===== src/rtl/adder_operand_packer.sv =====
`timescale 1ns/1ps
// adder_operand_packer
// Collects a serial stream of BITS-wide operands into NUM-lane groups and
// issues each group to the multi-input adder as a one-cycle valid pulse.
// Issue is credit-limited so at most MAX_OUT sums are in flight; the adder's
// valid_out returns credits. Operands are opaque here (float16 bit patterns),
// so no arithmetic is applied to them.
module adder_operand_packer #(
  parameter int BITS    = 16,
  parameter int NUM     = 4,
  parameter int MAX_OUT = 4,
  localparam int CW     = $clog2(MAX_OUT + 1),
  localparam int FW     = (NUM > 1) ? $clog2(NUM) : 1
) (
  input  logic                clk,
  input  logic                resetn,
  input  logic                in_valid,
  output logic                in_ready,
  input  logic [BITS-1:0]     in_data,
  input  logic                in_last,
  input  logic                ret_valid,
  output logic                valid,
  output logic [NUM*BITS-1:0] data,
  output logic [CW-1:0]       credits,
  output logic                err_overflow
);

  // Credit counter update: a take consumes one credit, a return restores one,
  // both together cancel. A return at full credit saturates instead of wrapping.
  function automatic logic [CW-1:0] next_credit(input logic [CW-1:0] cur,
                                                input logic            take,
                                                input logic            ret);
    logic [CW-1:0] nxt;
    nxt = cur;
    if (take && !ret) begin
      nxt = cur - CW'(1);
    end else if (ret && !take && (cur != CW'(MAX_OUT))) begin
      nxt = cur + CW'(1);
    end
    return nxt;
  endfunction

  // A return with nothing outstanding indicates a protocol error downstream.
  function automatic logic is_overflow(input logic [CW-1:0] cur,
                                       input logic            take,
                                       input logic            ret);
    return ret && !take && (cur == CW'(MAX_OUT));
  endfunction

  logic [FW-1:0]       fill_p0;
  logic [NUM*BITS-1:0] lanes_p0;
  logic                vld_p1;
  logic [NUM*BITS-1:0] data_p1;
  logic [CW-1:0]       credits_q;
  logic                err_q;

  logic                accept;
  logic                final_acc;
  logic [NUM*BITS-1:0] packed_w;

  // in_ready depends only on registered credit state, never on in_valid.
  assign in_ready  = (credits_q != '0);
  assign accept    = in_valid && in_ready;
  assign final_acc = accept && (in_last || (fill_p0 == FW'(NUM - 1)));

  // Lane image including the operand being accepted this cycle; lane 0 sits
  // in the MSBs so the adder sees {i0, i1, ...} = data.
  always_comb begin
    packed_w = lanes_p0;
    if (accept) begin
      packed_w[(NUM - 1 - int'(fill_p0)) * BITS +: BITS] = in_data;
    end
  end

  // Stage 0: lane fill. A completed group clears the lanes so unfilled lanes
  // of the next short group read as +0.0.
  always_ff @(posedge clk or negedge resetn) begin
    if (!resetn) begin
      fill_p0  <= '0;
      lanes_p0 <= '0;
    end else if (accept) begin
      if (final_acc) begin
        fill_p0  <= '0;
        lanes_p0 <= '0;
      end else begin
        fill_p0  <= fill_p0 + FW'(1);
        lanes_p0 <= packed_w;
      end
    end
  end

  // Stage 1: issue register. data holds between pulses; valid is one cycle.
  always_ff @(posedge clk or negedge resetn) begin
    if (!resetn) begin
      vld_p1  <= 1'b0;
      data_p1 <= '0;
    end else begin
      vld_p1 <= final_acc;
      if (final_acc) begin
        data_p1 <= packed_w;
      end
    end
  end

  // Credit accounting and sticky overflow flag, updated on the issue edge.
  always_ff @(posedge clk or negedge resetn) begin
    if (!resetn) begin
      credits_q <= CW'(MAX_OUT);
      err_q     <= 1'b0;
    end else begin
      credits_q <= next_credit(credits_q, final_acc, ret_valid);
      if (is_overflow(credits_q, final_acc, ret_valid)) begin
        err_q <= 1'b1;
      end
    end
  end

  assign valid        = vld_p1;
  assign data         = data_p1;
  assign credits      = credits_q;
  assign err_overflow = err_q;

endmodule


===== config.mk =====
export PLATFORM = asap7
export DESIGN_NAME = adder_operand_packer
export DESIGN_NICKNAME = d
export VERILOG_FILES = /design/src/rtl/adder_operand_packer.sv
export SDC_FILE = /design/constraint.sdc
export NUM_CORES = 1
export LEC_CHECK = 0
export ABC_AREA = 1
export BUFFER_PORTS_ARGS = -buffer_cell BUFx2_ASAP7_75t_R
export CORE_ASPECT_RATIO = 2
export CORE_UTILIZATION = 40
export CORNER = BC
export DETAILED_ROUTE_END_ITERATION = 8
export PLACE_DENSITY = 0.67
export SLEW_MARGIN = 25
export SYNTH_ARGS = -nofsm -noshare
export SYNTH_HDL_FRONTEND = slang
export SYNTH_SLANG_ARGS = --single-unit

===== constraint.sdc =====
# times in ps, capacitances in fF
create_clock -name clk -period 210 [get_ports clk]
set_input_delay 0 -clock clk [delete_from_list [all_inputs] [get_ports clk]]
set_output_delay 0 -clock clk [all_outputs]
set_load 1 [all_outputs]

=== Word-level counts from Yosys, hierarchy flattened ===
Cells that the tools add are included.
W data, S select, Z words.

* Add/subtract/negate cells: 5
* Shift-type cells: 2
* Reduce and logical (&&, ||, !) cells: 11
* Eq/ne operators: 3
* $lt $le $gt $ge: 0
* Div/mod/pow operators: 0
* Multipliers: 0
* Bitwise gates (word level): 0
* Muxes and demuxes: 6

{| class="wikitable"
|+ Operator list
! kind !! number
|-
| $mux W64 || 2
|-
| $bwmux W64 || 1
|-
| $shift A16 B33 Y64 const A || 1
|-
| $shiftx A16 B33 Y64 || 1
|-
| $neg A7 Y33 || 1
|-
| $logic_and A1 B1 Y1 || 6
|-
| $mux W3 || 2
|-
| $add A3 B1 Y3 const B || 1
|-
| $eq A3 B3 Y1 const B || 1
|-
| $ne A3 B3 Y1 const B || 1
|-
| $reduce_bool A3 Y1 || 1
|-
| $sub A2 B2 Y3 const A || 1
|-
| $sub A3 B1 Y3 const B || 1
|-
| $add A2 B1 Y2 const B || 1
|-
| $eq A2 B2 Y1 const B || 1
|-
| $logic_not A1 Y1 || 2
|-
| $mux W2 || 1
|-
| $reduce_bool A2 Y1 || 1
|-
| $logic_or A1 B1 Y1 || 1
|}

* Bits in latches: 0
* Register bits: 135
* Output and inout port bits: 70
* Input port bits: 21
* Bits in read-only memories: 0
* Memories: 0
* Memory bits (writable): 0

=== Longest topological paths before layout ===
Gate-level depths: netlist of the first run.

* Depth in word-level cells: 8
* Mapped depth: 8
* Mapped depth without buffers: 7

=== Worst setup path before layout of the first run ===
OpenSTA, ideal clock, no wires.

* Path type: register to register
* Start: reg credits_q[1], in the netlist credits[1]
* End: reg data_p1[10], in the netlist data[10]
* Setup slack: 1.9 ps
* Cell stages (with the launch flop): 8
* Data required time: 194.8 ps
* Clock period less this slack: 208.1 ps
* Data arrival time: 192.9 ps
* Cell sequence: DFFASRHQNx1 -> AND2x4 -> AOI21x1 -> NAND2x1 -> BUFx6f -> NAND2x1 -> OAI21x1 -> AOI21x1

* Cells in the longest elaborated chain, start to end: 3
* Elaborated cells on any way between the ends: 4

{| class="wikitable"
|+ Ends and longest elaborated chain
! item !! RTL line !! source
|-
| start: declaration || 54 || <nowiki>logic [CW-1:0] credits_q;</nowiki>
|-
| start signal: assignment || 108 || <nowiki>credits_q <= CW'(MAX_OUT);</nowiki>
|-
| start signal: assignment || 111 || <nowiki>credits_q <= next_credit(credits_q, final_acc, ret_valid);</nowiki>
|-
| $reduce_bool A3 Y1 * || 62 || <nowiki>assign in_ready = (credits_q != '0);</nowiki>
|-
| $logic_and A1 B1 Y1 * || 63 || <nowiki>assign accept = in_valid && in_ready;</nowiki>
|-
| $mux W64 / $logic_and A1 B1 Y1 (equally long branches) || 70, 64 ||
|-
| end signal: assignment || 100 || <nowiki>data_p1 <= packed_w;</nowiki>
|-
| end: declaration || 53 || <nowiki>logic [NUM*BITS-1:0] data_p1;</nowiki>
|}

Mark *: on every way between the ends. The rest lies on a longest branch, timed or not.
A chain may end at the register's enable or synchronous reset.

=== Worst setup path in the final report of the first run ===
* Start: reg credits_q[1], in the netlist credits[1]
* End: reg data_p1[17], in the netlist data[17]

Same word-level chain as after synthesis.

==> metrics.md, run 1 <==
| Metric | Value |
|---|---|
| Largest net degree at the start of global routing | `39` |
| DP HPWL | `1390 um` |
| Routed vias | `6535` |
| Antenna cells | `0` |
| Top cell type's share of synthesized area | `52.9%` |
| Synth Instances | `676` |
| Clock Path Buffers | `2` |
| Final worst clock skew | `5.07 ps` |
| CP endpoint kind | `flip-flop` |
| Family with the most delay on the worst path | `buffers and inverters` |
| Total grt overflow | `0` |
| Drt initial violations | `123` |
| Lkg Pwr | `61.3 nW` |
| Die Area | `312 um^2` |
| Critical path's largest stage delay | `49 ps` |
| IO buf count | `90` |
| Hold Violations, Final | `0` |
| RSZ-0062 raised after global routing | `no` |
| Fin crit period | `205 ps` |
| 1st-pass router iterations | `3` |
| # nets final | `1034` |
| Max-cap violations | `0` |
| Synth area leaders | `DFFASRHQNx1 53%, NAND2x1 11%, OAI21x1 10%, NOR2x1 6.5%, INVx1 5.7%` |
| Vias/cell | `5.51` |
| Synth top cells by count | `135 x DFFASRHQNx1, 127 x INVx1, 126 x NAND2x1` |
| Die width | `13.0 um` |
| Synth area leader | `DFFASRHQNx1` |
| IO Pins | `91` |
| Dpl cells | `1060` |
| Pwr per Cell Area | `40300 nW/um^2` |
| Yosys Warn Count | `1` |
| Routed len/inst | `1.66 um` |
| Core footprint | `240 um^2` |
| Worst Hold Class | `input pin to flip-flop` |
| Slew of the pin with the lowest slew margin | `146 ps` |
| CP max stage cell | `DFFASRHQNx1` |
| H-tree depth | `4` |
| CP cell instances | `AND2x4 > AOI21x1 > BUFx6f > NAND2x2 > BUFx6f > NAND2x1 > OAI21x1 > BUFx2 > AOI21x1` |
| VDD IR-drop max | `0.0151 V` |
| Setup TNS | `0 ps` |
| Post-DP Area | `115 um^2` |
| Fin. max-slew vios | `0` |
| Num rows | `81` |
| Worst Path Buf+Inv | `3` |
| Post-DRT Antenna Nets | `0` |
| Syn_area_per_cell | `0.143 um^2` |
| CP max FO | `20` |
| CTS tree | `built` |
| Routed Wire Length | `1970 um` |
| Design area | `129 um^2` |
| Final setup fails | `0` |
| CTS buffer count | `17` |
| Count of different cell masters after synthesis | `21` |
| Cell with the most instances after synthesis | `DFFASRHQNx1` |
| Fin crit share | `97.7%` |
| Synth Flop Type | `DFFASRHQNx1` |
| Critical Path RT | `254 ps` |
| CTS sink count | `135` |
| Final non-filler cell total | `1187` |
| Starting density of the core | `40.4%` |
| GRT Overall Usage | `8.20%` |
| Synth async-reset ratio | `100%` |
| Synthesized area | `96.8 um^2` |
| First-pass GRT wire length | `3210 um` |
| Placer Congestion | `0.527` |
| Status | `finished, final reports clean` |
| Area grow syn2layout | `33.0%` |
| Post-CTS sizing | `0` |
| Clock Pin Slew Worst Setup and Hold Paths | `10 ps` |
| DRC | `0` |
| Achievable Freq | `4870 MHz` |
| Slew headroom | `54.2%` |
| Total power | `0.00519 W` |
| CP Class | `flip-flop to flip-flop` |
| Share of cells above drive strength 1 | `30.3%` |
| Sequential area share after synthesis | `52.9%` |
| Fillers | `1287` |
| Clock network latency to the later pin of the worst-skew pair | `61 ps` |
| Vias in the first global route | `6257` |
| Flops & latches, synth | `135` |
| Die extent in y | `24.0 um` |
| Critical path startpoint category | `flip-flop` |
| CTS root buffer | `BUFx8` |
| Worst path arrival time | `249 ps` |
[power breakdown]
| part | switching, W | internal, W |
|---|---|---|
| Sequential | 0.000187 | 0.00148 |
| Combinational | 0.00122 | 0.000957 |
| Clock | 0.000469 | 0.000881 |
[routing by layer]
layer / wire length [um] / global-route usage [%] / up-vias
M7: 0 / 0 / -
M6: 0 / 0 / 0
M5: 64 / 2.80 / 0
M4: 149 / 2.62 / 62
M3: 1090 / 17.3 / 294
M2: 671 / 17.4 / 3629
M1: - / - / 2550
[logic make-up (layout without fill, tap and decap cells)]
group           Yosys count  in the layout  share of synthesized area [%]
flops                   135            135                           52.9
simple gates            245            245                           22.5
other cells               1            135                         0.0452
compound gates          132            132                           15.6
buf+inv                 161            376                           8.75
xor+xnor                  2              2                          0.331
[state kept, by name, summed over array words and instances (netlist names)]
signal        count
data             64
lanes_p0         64
credits           3
fill_p0           2
err_overflow      1
valid             1
[layout make-up]
| class | count | area [um^2] | share of cell area (%) |
|---|---|---|---|
| clock buffer | 22 | 6.30 | 4.89 |
| timing repair buffer | 216 | 17.1 | 13.3 |
| sequential | 135 | 51.2 | 39.8 |
| inverter | 129 | 5.67 | 4.41 |
| multi-input combinational | 379 | 37.1 | 28.8 |
| tap | 162 | 4.72 | 3.67 |
| tie | 135 | 5.90 | 4.59 |
| clock inverter | 9 | 0.773 | 0.600 |
[cells in the final DEF (no fill, tap or decap), types with 16 or more instances in the layout]
cell type	n
INVx1	127
AOI21x1	28
TIEHIx1	135
NOR2x1	72
BUFx16f	16
OA21x2	16
BUFx2	182
DFFASRHQNx1	135
BUFx3	20
NAND2x1	126
OAI21x1	85
AND2x2	40
[worst paths after layout]
path	end	slack [ps]	from	depth (start not counted)
max in group asynchronous	credits[2]	113	resetn	6
min reg2reg	data[60]	38	data[60]	1
max reg2reg	data[17]	5	credits[1]	9
min in group asynchronous	lanes_p0[51]	4	resetn	6
max	data[17]	5	credits[1]	9
min	fill_p0[0]	2	in_valid	6
[tightest hold or removal path, stage by stage]
cell	delay, ps
BUFx2	10
BUFx2	12
BUFx2	13
OAI21x1	9
BUFx2	14
AO21x1	13
[stage by stage]
stage	setup slack (ps)	utilization, %	hold slack [ps]
final	4.83	53.7	2.29
after global placement	5.13	47.8	17.6
after global routing	0.495	53.7	2.67
after detailed placement	1.88	47.8	17.4
after CTS	3.57	53.7	0.106
after floorplan	1.89	-	-25.8
[repair_timing]
action | in CTS | in global routing
hold buffers | 93 | 0
setup buffers | 2 | 1
setup endpoints to repair | 2 | 6
hold endpoints to repair | 184 | 0
No activity file was read; power rests on OpenSTA's default activity.
==> run 2, diff against run 1 <==
--- a/config.mk
+++ b/config.mk
@@ -8,10 +8,10 @@
 export ABC_AREA = 1
 export BUFFER_PORTS_ARGS = -buffer_cell BUFx2_ASAP7_75t_R
 export CORE_ASPECT_RATIO = 2
-export CORE_UTILIZATION = 40
+export CORE_UTILIZATION = 53
 export CORNER = BC
 export DETAILED_ROUTE_END_ITERATION = 8
-export PLACE_DENSITY = 0.67
+export PLACE_DENSITY = 0.83
 export SLEW_MARGIN = 25
 export SYNTH_ARGS = -nofsm -noshare
 export SYNTH_HDL_FRONTEND = slang
==> run 2 against run 1 <==
Effect of this change: the flow now finishes with violations (negative setup slack); power shrank 3.5%; register-to-register slack lost 13 ps; worst setup slack lost 13 ps; critical path type unchanged; critical endpoint is now data[2]; highest routed layer unchanged.
==> metrics.md, run 2 (synthesized netlist as in run 1, its figures left out) <==
| Metric | Value |
|---|---|
| Hold Violations, Final | `0 (unchanged)` |
| Antenna cells | `0 (unchanged)` |
| Routed vias | `6769 (was 6535)` |
| VDD IR-drop max | `0.0105 V (was 0.0151 V)` |
| Critical Path RT | `256 ps (was 254 ps)` |
| Clock power frac | `20.8% (was 26.0%)` |
| Clock Pin Slew Worst Setup and Hold Paths | `12 ps (was 10 ps)` |
| R2R setup slack | `-9 ps (was 5 ps)` |
| Fin. max-slew vios | `0 (unchanged)` |
| Worst Hold Class | `input pin to asynchronous set/reset pin (was input pin to flip-flop)` |
| First-pass GRT wire length | `3180 um (was 3210 um)` |
| Fin crit share | `104% (was 97.7%)` |
| Net Sw Frac | `37.5% (was 36.0%)` |
| Num rows | `70 (was 81)` |
| PnR worst setup slack | `-8.59 ps (was 4.83 ps)` |
| Setup TNS | `-22.9 ps (was 0 ps)` |
| CTS root buffer | `BUFx4 (was BUFx8)` |
| CP max stage cell | `DFFASRHQNx1 (unchanged)` |
| Final worst clock skew | `4.70 ps (was 5.07 ps)` |
| IO Pins | `91 (unchanged)` |
| WL M3 | `1190 um (was 1090 um)` |
| Die width | `11.6 um (was 13.0 um)` |
| Clock network latency to the later pin of the worst-skew pair | `64 ps (was 61 ps)` |
| Placer Congestion | `0.553 (was 0.527)` |
| Routed Wire Length | `2050 um (was 1970 um)` |
| Final non-filler cell total | `1177 (was 1187)` |
| 1st-pass router iterations | `3 (unchanged)` |
| Achievable Freq | `4570 MHz (was 4870 MHz)` |
| Seq pwr share | `33.3% (was 32.2%)` |
| Worst path arrival time | `265 ps (was 249 ps)` |
| CTS tree | `built (unchanged)` |
| IO buf count | `90 (unchanged)` |
| Share of cells above drive strength 1 | `32.6% (was 30.3%)` |
| Critical path startpoint category | `flip-flop (unchanged)` |
| Comb pwr share | `45.8% (was 41.8%)` |
| CP endpoint kind | `flip-flop (unchanged)` |
| GRT Overall Usage | `10.2% (was 8.20%)` |
| Most frequent cells in the layout | `189 x BUFx2, 135 x DFFASRHQNx1, 135 x TIEHIx1 (was 182 x BUFx2, 135 x DFFASRHQNx1, 135 x TIEHIx1)` |
| Status | `complete, but fails checks (was finished, final reports clean)` |
| Clock Path Buffers | `2 (unchanged)` |
| Top sig layer | `M5 (unchanged)` |
| CTS buffer count | `17 (unchanged)` |
| Core footprint | `180 um^2 (was 240 um^2)` |
| Routed len/inst | `1.74 um (was 1.66 um)` |
| Final setup fails | `9 (was 0)` |
| Die extent in y | `21.1 um (was 24.0 um)` |
| DP HPWL | `1290 um (was 1390 um)` |
| RSZ-0062 raised after global routing | `yes (was no)` |
| Post-DRT Antenna Nets | `0 (unchanged)` |
| Dpl cells | `1031 (was 1060)` |
| Switching Power | `0.00188 W (was 0.00187 W)` |
| Starting density of the core | `53.9% (was 40.4%)` |
| Failing checks | `negative setup slack` |
| CP Class | `flip-flop to flip-flop (unchanged)` |
| Slew headroom | `57.2% (was 54.2%)` |
| Pwr per Cell Area | `38900 nW/um^2 (was 40300 nW/um^2)` |
| Hold slack final | `1.21 ps (was 2.29 ps)` |
| Total power | `0.00502 W (was 0.00519 W)` |
| Slew of the pin with the lowest slew margin | `137 ps (was 146 ps)` |
| # nets final | `1045 (was 1034)` |
| Total grt overflow | `0 (unchanged)` |
| Family with the most delay on the worst path | `simple AND/OR/NAND/NOR gates (was buffers and inverters)` |
| DRC | `0 (unchanged)` |
| Vias in the first global route | `6405 (was 6257)` |
| Max-cap violations | `0 (unchanged)` |
| CTS sink count | `135 (unchanged)` |
| Commonest non-fill, non-tap cell in the layout | `BUFx2 (unchanged)` |
| Vias/cell | `5.75 (was 5.51)` |
| CP max FO | `39 (was 20)` |
| Lkg Pwr | `62.7 nW (was 61.3 nW)` |
| H-tree depth | `4 (unchanged)` |
| Crit-path most repeated cell | `NOR2x2` |
| Drt initial violations | `119 (was 123)` |
| Critical path's largest stage delay | `46 ps (was 49 ps)` |
| Area grow syn2layout | `33.2% (was 33.0%)` |
| Worst Path Buf+Inv | `1 (was 3)` |
| Pre-CTS setup slack | `10.7 ps (was 1.88 ps)` |
| CP cell instances | `NOR2x1 > NOR2x2 > NOR2x2 > BUFx24 > NOR2x2 > AOI21x1 (was AND2x4 > AOI21x1 > BUFx6f > NAND2x2 > BUFx6f > NAND2x1 > OAI21x1 > BUFx2 > AOI21x1)` |
| DRT M2 WL | `623 um (was 671 um)` |
| Internal power | `0.00313 W (was 0.00332 W)` |
| Fillers | `859 (was 1287)` |
| Largest net degree at the start of global routing | `79 (was 39)` |
| Die Area | `244 um^2 (was 312 um^2)` |
| M4 wire len | `172 um (was 149 um)` |
| Fin crit period | `219 ps (was 205 ps)` |
==> run 2: final timing paths <==
path                       startpoint      endpoint  cells past startpoint
min reg2reg                  data[55]      data[55]                      1
min                            resetn      data[30]                      5
max                        fill_p0[1]       data[2]                      6
min in group clk              in_last  err_overflow                      7
max reg2reg                fill_p0[1]       data[2]                      6
max in group asynchronous      resetn    credits[2]                      5
==> run 2: stage by stage <==
step	cell area, um^2	utilization [%]
after floorplan	103	-
after global placement	114	63.4
after detailed placement	114	63.4
after CTS	126	70.4
after global routing	129	71.8
final	129	71.8
==> run 2: per-layer routing <==
metal | track usage, % | vias up
M1 | - | 2573
M2 | 19.9 | 3739
M3 | 23.1 | 375
M4 | 2.95 | 82
M5 | 3.50 | 0
M6 | 0 | 0
M7 | 0 | -
==> run 2: worst reg2reg max path, stage delays in order, from the launching register on <==
cell and delay (ps):
DFFASRHQNx1 46, NOR2x1 19, NOR2x2 18, NOR2x2 18
BUFx24 24, NOR2x2 64, AOI21x1 13
==> run 2: layout make-up <==
type | count | area [um^2] | area share [%]
tie cells | 135 | 5.90 | 4.58
flip-flops and latches | 135 | 51.2 | 39.7
inverters | 129 | 5.67 | 4.40
clock buffers | 24 | 4.62 | 3.58
well taps | 140 | 4.08 | 3.16
clock inverters | 8 | 0.700 | 0.542
multi-input cells | 379 | 38.0 | 29.5
repair buffers | 227 | 18.9 | 14.6
==> run 2: what timing repair did <==
| action | 4_1_cts | 5_1_grt |
|---|---|---|
| gates resized for setup | 0 | 21 |
| setup endpoints to repair | 0 | 49 |
| hold buffers | 99 | 0 |
| hold endpoints to repair | 269 | 0 |
| setup buffers | 0 | 14 |
==> run 2: power by group through the flow <==
| stage | logic, W | clock network, W | registers [W] |
|---|---|---|---|
| 6_report | 0.00230 | 0.00105 | 0.00167 |
| 5_1_grt | 0.00241 | 0.00108 | 0.00169 |
| 4_1_cts | 0.00217 | 0.00105 | 0.00167 |
| 3_5_place_dp | 0.00205 | 0 | 0.00169 |
| 3_3_place_gp | 0.00203 | 0 | 0.00168 |
| 2_1_floorplan | 0.00161 | 0 | 0.00167 |
==> run 3, diff against run 2 <==
--- a/config.mk
+++ b/config.mk
@@ -8,10 +8,12 @@
 export ABC_AREA = 1
 export BUFFER_PORTS_ARGS = -buffer_cell BUFx2_ASAP7_75t_R
 export CORE_ASPECT_RATIO = 2
-export CORE_UTILIZATION = 53
+export CORE_UTILIZATION = 54
 export CORNER = BC
+export CTS_BUF_LIST = BUFx4_ASAP7_75t_R BUFx8_ASAP7_75t_R
+export CTS_CLUSTER_DIAMETER = 25
 export DETAILED_ROUTE_END_ITERATION = 8
-export PLACE_DENSITY = 0.83
+export PLACE_DENSITY = 0.84
 export SLEW_MARGIN = 25
 export SYNTH_ARGS = -nofsm -noshare
 export SYNTH_HDL_FRONTEND = slang
==> run 3 against run 2 <==
Effect of this change: the flow now finishes without violations; global-route usage decreased by 0.23 points; clock-buffer cell count is 6 lower; fmax increased by 7.6%; clock skew up 0.25 ps; non-clock buffer count shrank 28; register-to-register slack better by 15 ps; cell area down 3.5%; critical endpoint is now data[62]; largest cell class unchanged.
==> metrics.md, run 3 (synthesized netlist as in run 1, its figures left out) <==
| Metric | Value |
|---|---|
| Critical path's largest stage delay | `50 ps (was 46 ps)` |
| Die width | `11.5 um (was 11.6 um)` |
| PnR worst setup slack | `6.82 ps (was -8.59 ps)` |
| Commonest non-fill, non-tap cell in the layout | `BUFx2 (unchanged)` |
| Slew of the pin with the lowest slew margin | `111 ps (was 137 ps)` |
| CTS tree | `built (unchanged)` |
| Worst path arrival time | `255 ps (was 265 ps)` |
| GRT Overall Usage | `9.96% (was 10.2%)` |
| Antenna cells | `0 (unchanged)` |
| Area grow syn2layout | `28.6% (was 33.2%)` |
| RSZ-0062 raised after global routing | `yes (unchanged)` |
| Largest net degree at the start of global routing | `43 (was 79)` |
| CP max FO | `31 (was 39)` |
| Most frequent cells in the layout | `169 x BUFx2, 135 x DFFASRHQNx1, 135 x TIEHIx1 (was 189 x BUFx2, 135 x DFFASRHQNx1, 135 x TIEHIx1)` |
| Die Area | `240 um^2 (was 244 um^2)` |
| Total grt overflow | `0 (unchanged)` |
| CTS buffer count | `17 (unchanged)` |
| Hold Violations, Final | `0 (unchanged)` |
| Clock Path Buffers | `2 (unchanged)` |
| Slew headroom | `65.2% (was 57.2%)` |
| Fin crit period | `203 ps (was 219 ps)` |
| Starting density of the core | `55.3% (was 53.9%)` |
| Share of cells above drive strength 1 | `29.3% (was 32.6%)` |
| Final worst clock skew | `4.95 ps (was 4.70 ps)` |
| CP max stage cell | `DFFASRHQNx1 (unchanged)` |
| # nets final | `1017 (was 1045)` |
| Family with the most delay on the worst path | `simple AND/OR/NAND/NOR gates (unchanged)` |
| DRC | `0 (unchanged)` |
| R2R setup slack | `7 ps (was -9 ps)` |
| Num rows | `69 (was 70)` |
| Seq pwr share | `36.2% (was 33.3%)` |
| Comb pwr share | `45.8% (about the same)` |
| M4 wire len | `159 um (was 172 um)` |
| Top sig layer | `M5 (unchanged)` |
| CTS root buffer | `BUFx4 (unchanged)` |
| CP Class | `flip-flop to flip-flop (unchanged)` |
| Clock power frac | `18.0% (was 20.8%)` |
| Final setup fails | `0 (was 9)` |
| Lkg Pwr | `57.4 nW (was 62.7 nW)` |
| Achievable Freq | `4920 MHz (was 4570 MHz)` |
| Routed len/inst | `1.62 um (was 1.74 um)` |
| 1st-pass router iterations | `3 (unchanged)` |
| CP endpoint kind | `flip-flop (unchanged)` |
| Pre-CTS setup slack | `5.92 ps (was 10.7 ps)` |
| WL M3 | `1030 um (was 1190 um)` |
| VDD IR-drop max | `0.00949 V (was 0.0105 V)` |
| Clock Pin Slew Worst Setup and Hold Paths | `13 ps (was 12 ps)` |
| Pwr per Cell Area | `37000 nW/um^2 (was 38900 nW/um^2)` |
| Routed Wire Length | `1860 um (was 2050 um)` |
| DP HPWL | `1290 um (about the same)` |
| Core footprint | `175 um^2 (was 180 um^2)` |
| Placer Congestion | `0.550 (was 0.553)` |
| Die extent in y | `20.9 um (was 21.1 um)` |
| Switching Power | `0.00181 W (was 0.00188 W)` |
| Critical Path RT | `261 ps (was 256 ps)` |
| Critical path startpoint category | `flip-flop (unchanged)` |
| Worst Path Buf+Inv | `2 (was 1)` |
| Routed vias | `6581 (was 6769)` |
| Worst Hold Class | `input pin to asynchronous set/reset pin (unchanged)` |
| Status | `finished, final reports clean (was complete, but fails checks)` |
| CTS sink count | `135 (unchanged)` |
| Final core utilization | `71.1% (was 71.8%)` |
| Reg2reg end | `data[62] (was data[2])` |
| Post-DRT Antenna Nets | `0 (unchanged)` |
| Total power | `0.00461 W (was 0.00502 W)` |
| Fin. max-slew vios | `0 (unchanged)` |
| Fin crit share | `96.8% (was 104%)` |
| Internal power | `0.00280 W (was 0.00313 W)` |
| Vias/cell | `5.74 (was 5.75)` |
| Drt initial violations | `212 (was 119)` |
| DRT M2 WL | `597 um (was 623 um)` |
| IO Pins | `91 (unchanged)` |
| Vias in the first global route | `6280 (was 6405)` |
| First-pass GRT wire length | `3080 um (was 3180 um)` |
| H-tree depth | `4 (unchanged)` |
| Critical R2R Launch | `credits[0] (was fill_p0[1])` |
| Dpl cells | `1034 (was 1031)` |
| Net Sw Frac | `39.2% (was 37.5%)` |
| CP cell instances | `AND2x4 > AOI21x1 > BUFx6f > NAND2x1 > BUFx6f > AND2x2 > OAI21x1 > OAI21x1 (was NOR2x1 > NOR2x2 > NOR2x2 > BUFx24 > NOR2x2 > AOI21x1)` |
| Clock network latency to the later pin of the worst-skew pair | `59 ps (was 64 ps)` |
| Final non-filler cell total | `1147 (was 1177)` |
| IO buf count | `90 (unchanged)` |
| Cells on worst reg2reg path | `8 (was 6)` |
| Max-cap violations | `0 (unchanged)` |
## run 3: cell count changes in the layout (fill, tap and decap cells not counted), moves of 11 or more
| cell | previous run | this run |
|---|---|---|
| BUFx3 | 23 | 11 |
| BUFx2 | 189 | 169 |
| NOR2x2 | 13 | 2 |
| BUFx8 | 1 | 17 |
| BUFx10 | 16 | 0 |
| NOR2x1 | 60 | 71 |
## run 3: worst register-to-register path, stage delays in order (launching register included)
cell and delay (ps):
DFFASRHQNx1 50, AND2x4 22, AOI21x1 10, BUFx6f 18
NAND2x1 10, BUFx6f 19, AND2x2 46, OAI21x1 11
OAI21x1 10
## run 3: per-layer routing
| metal | up-vias | track usage, % |
|---|---|---|
| M7 | - | 0 |
| M4 | 69 | 2.58 |
| M1 | 2517 | - |
| M5 | 0 | 3.55 |
| M6 | 0 | 0 |
| M2 | 3631 | 20.4 |
| M3 | 364 | 22.0 |
## run 3: worst max path at each step
stage	start	end	cells past startpoint
after global placement	credits[1]	credits[0]	8
after detailed placement	credits[0]	data[34]	8
after floorplan	credits[1]	data[10]	7
after CTS	credits[0]	data[34]	8
final	credits[0]	data[62]	8
after global routing	credits[0]	data[3]	8
## run 3: area by class of cell
| type | instances | area [um^2] |
|---|---|---|
| flip-flops and latches | 135 | 51.2 |
| fillers | 844 | 50.5 |
| multi-input cells | 379 | 37.2 |
| repair buffers | 199 | 16.1 |
| tie cells | 135 | 5.90 |
| inverters | 129 | 5.67 |
| well taps | 138 | 4.02 |
| clock buffers | 18 | 3.08 |
| clock inverters | 14 | 1.41 |
## run 3: power by group through the flow
| stage | clock network (W) | registers (W) | logic, W |
|---|---|---|---|
| 2_1_floorplan | 0 | 0.00167 | 0.00161 |
| 5_1_grt | 0.000864 | 0.00169 | 0.00222 |
| 6_report | 0.000830 | 0.00167 | 0.00211 |
| 3_5_place_dp | 0 | 0.00169 | 0.00205 |
| 4_1_cts | 0.000837 | 0.00167 | 0.00211 |
| 3_3_place_gp | 0 | 0.00168 | 0.00203 |
## run 3: what timing repair did
item	CTS	global route
resized for setup	0	1
hold buffers	79	1
setup buffers	0	1
setup endpoints to repair	0	103
hold endpoints to repair	248	1
## run 3: per-stage QoR
step | cell area, um^2 | TNS (ps) | hold slack (ps)
3_5_place_dp | 114 | 0 | 10.7
3_3_place_gp | 114 | 0 | 9.84
6_report | 125 | 0 | 1.29
5_1_grt | 125 | -4.69 | 1.00
4_1_cts | 124 | 0 | 0.743
2_1_floorplan | 103 | 0 | -25.8
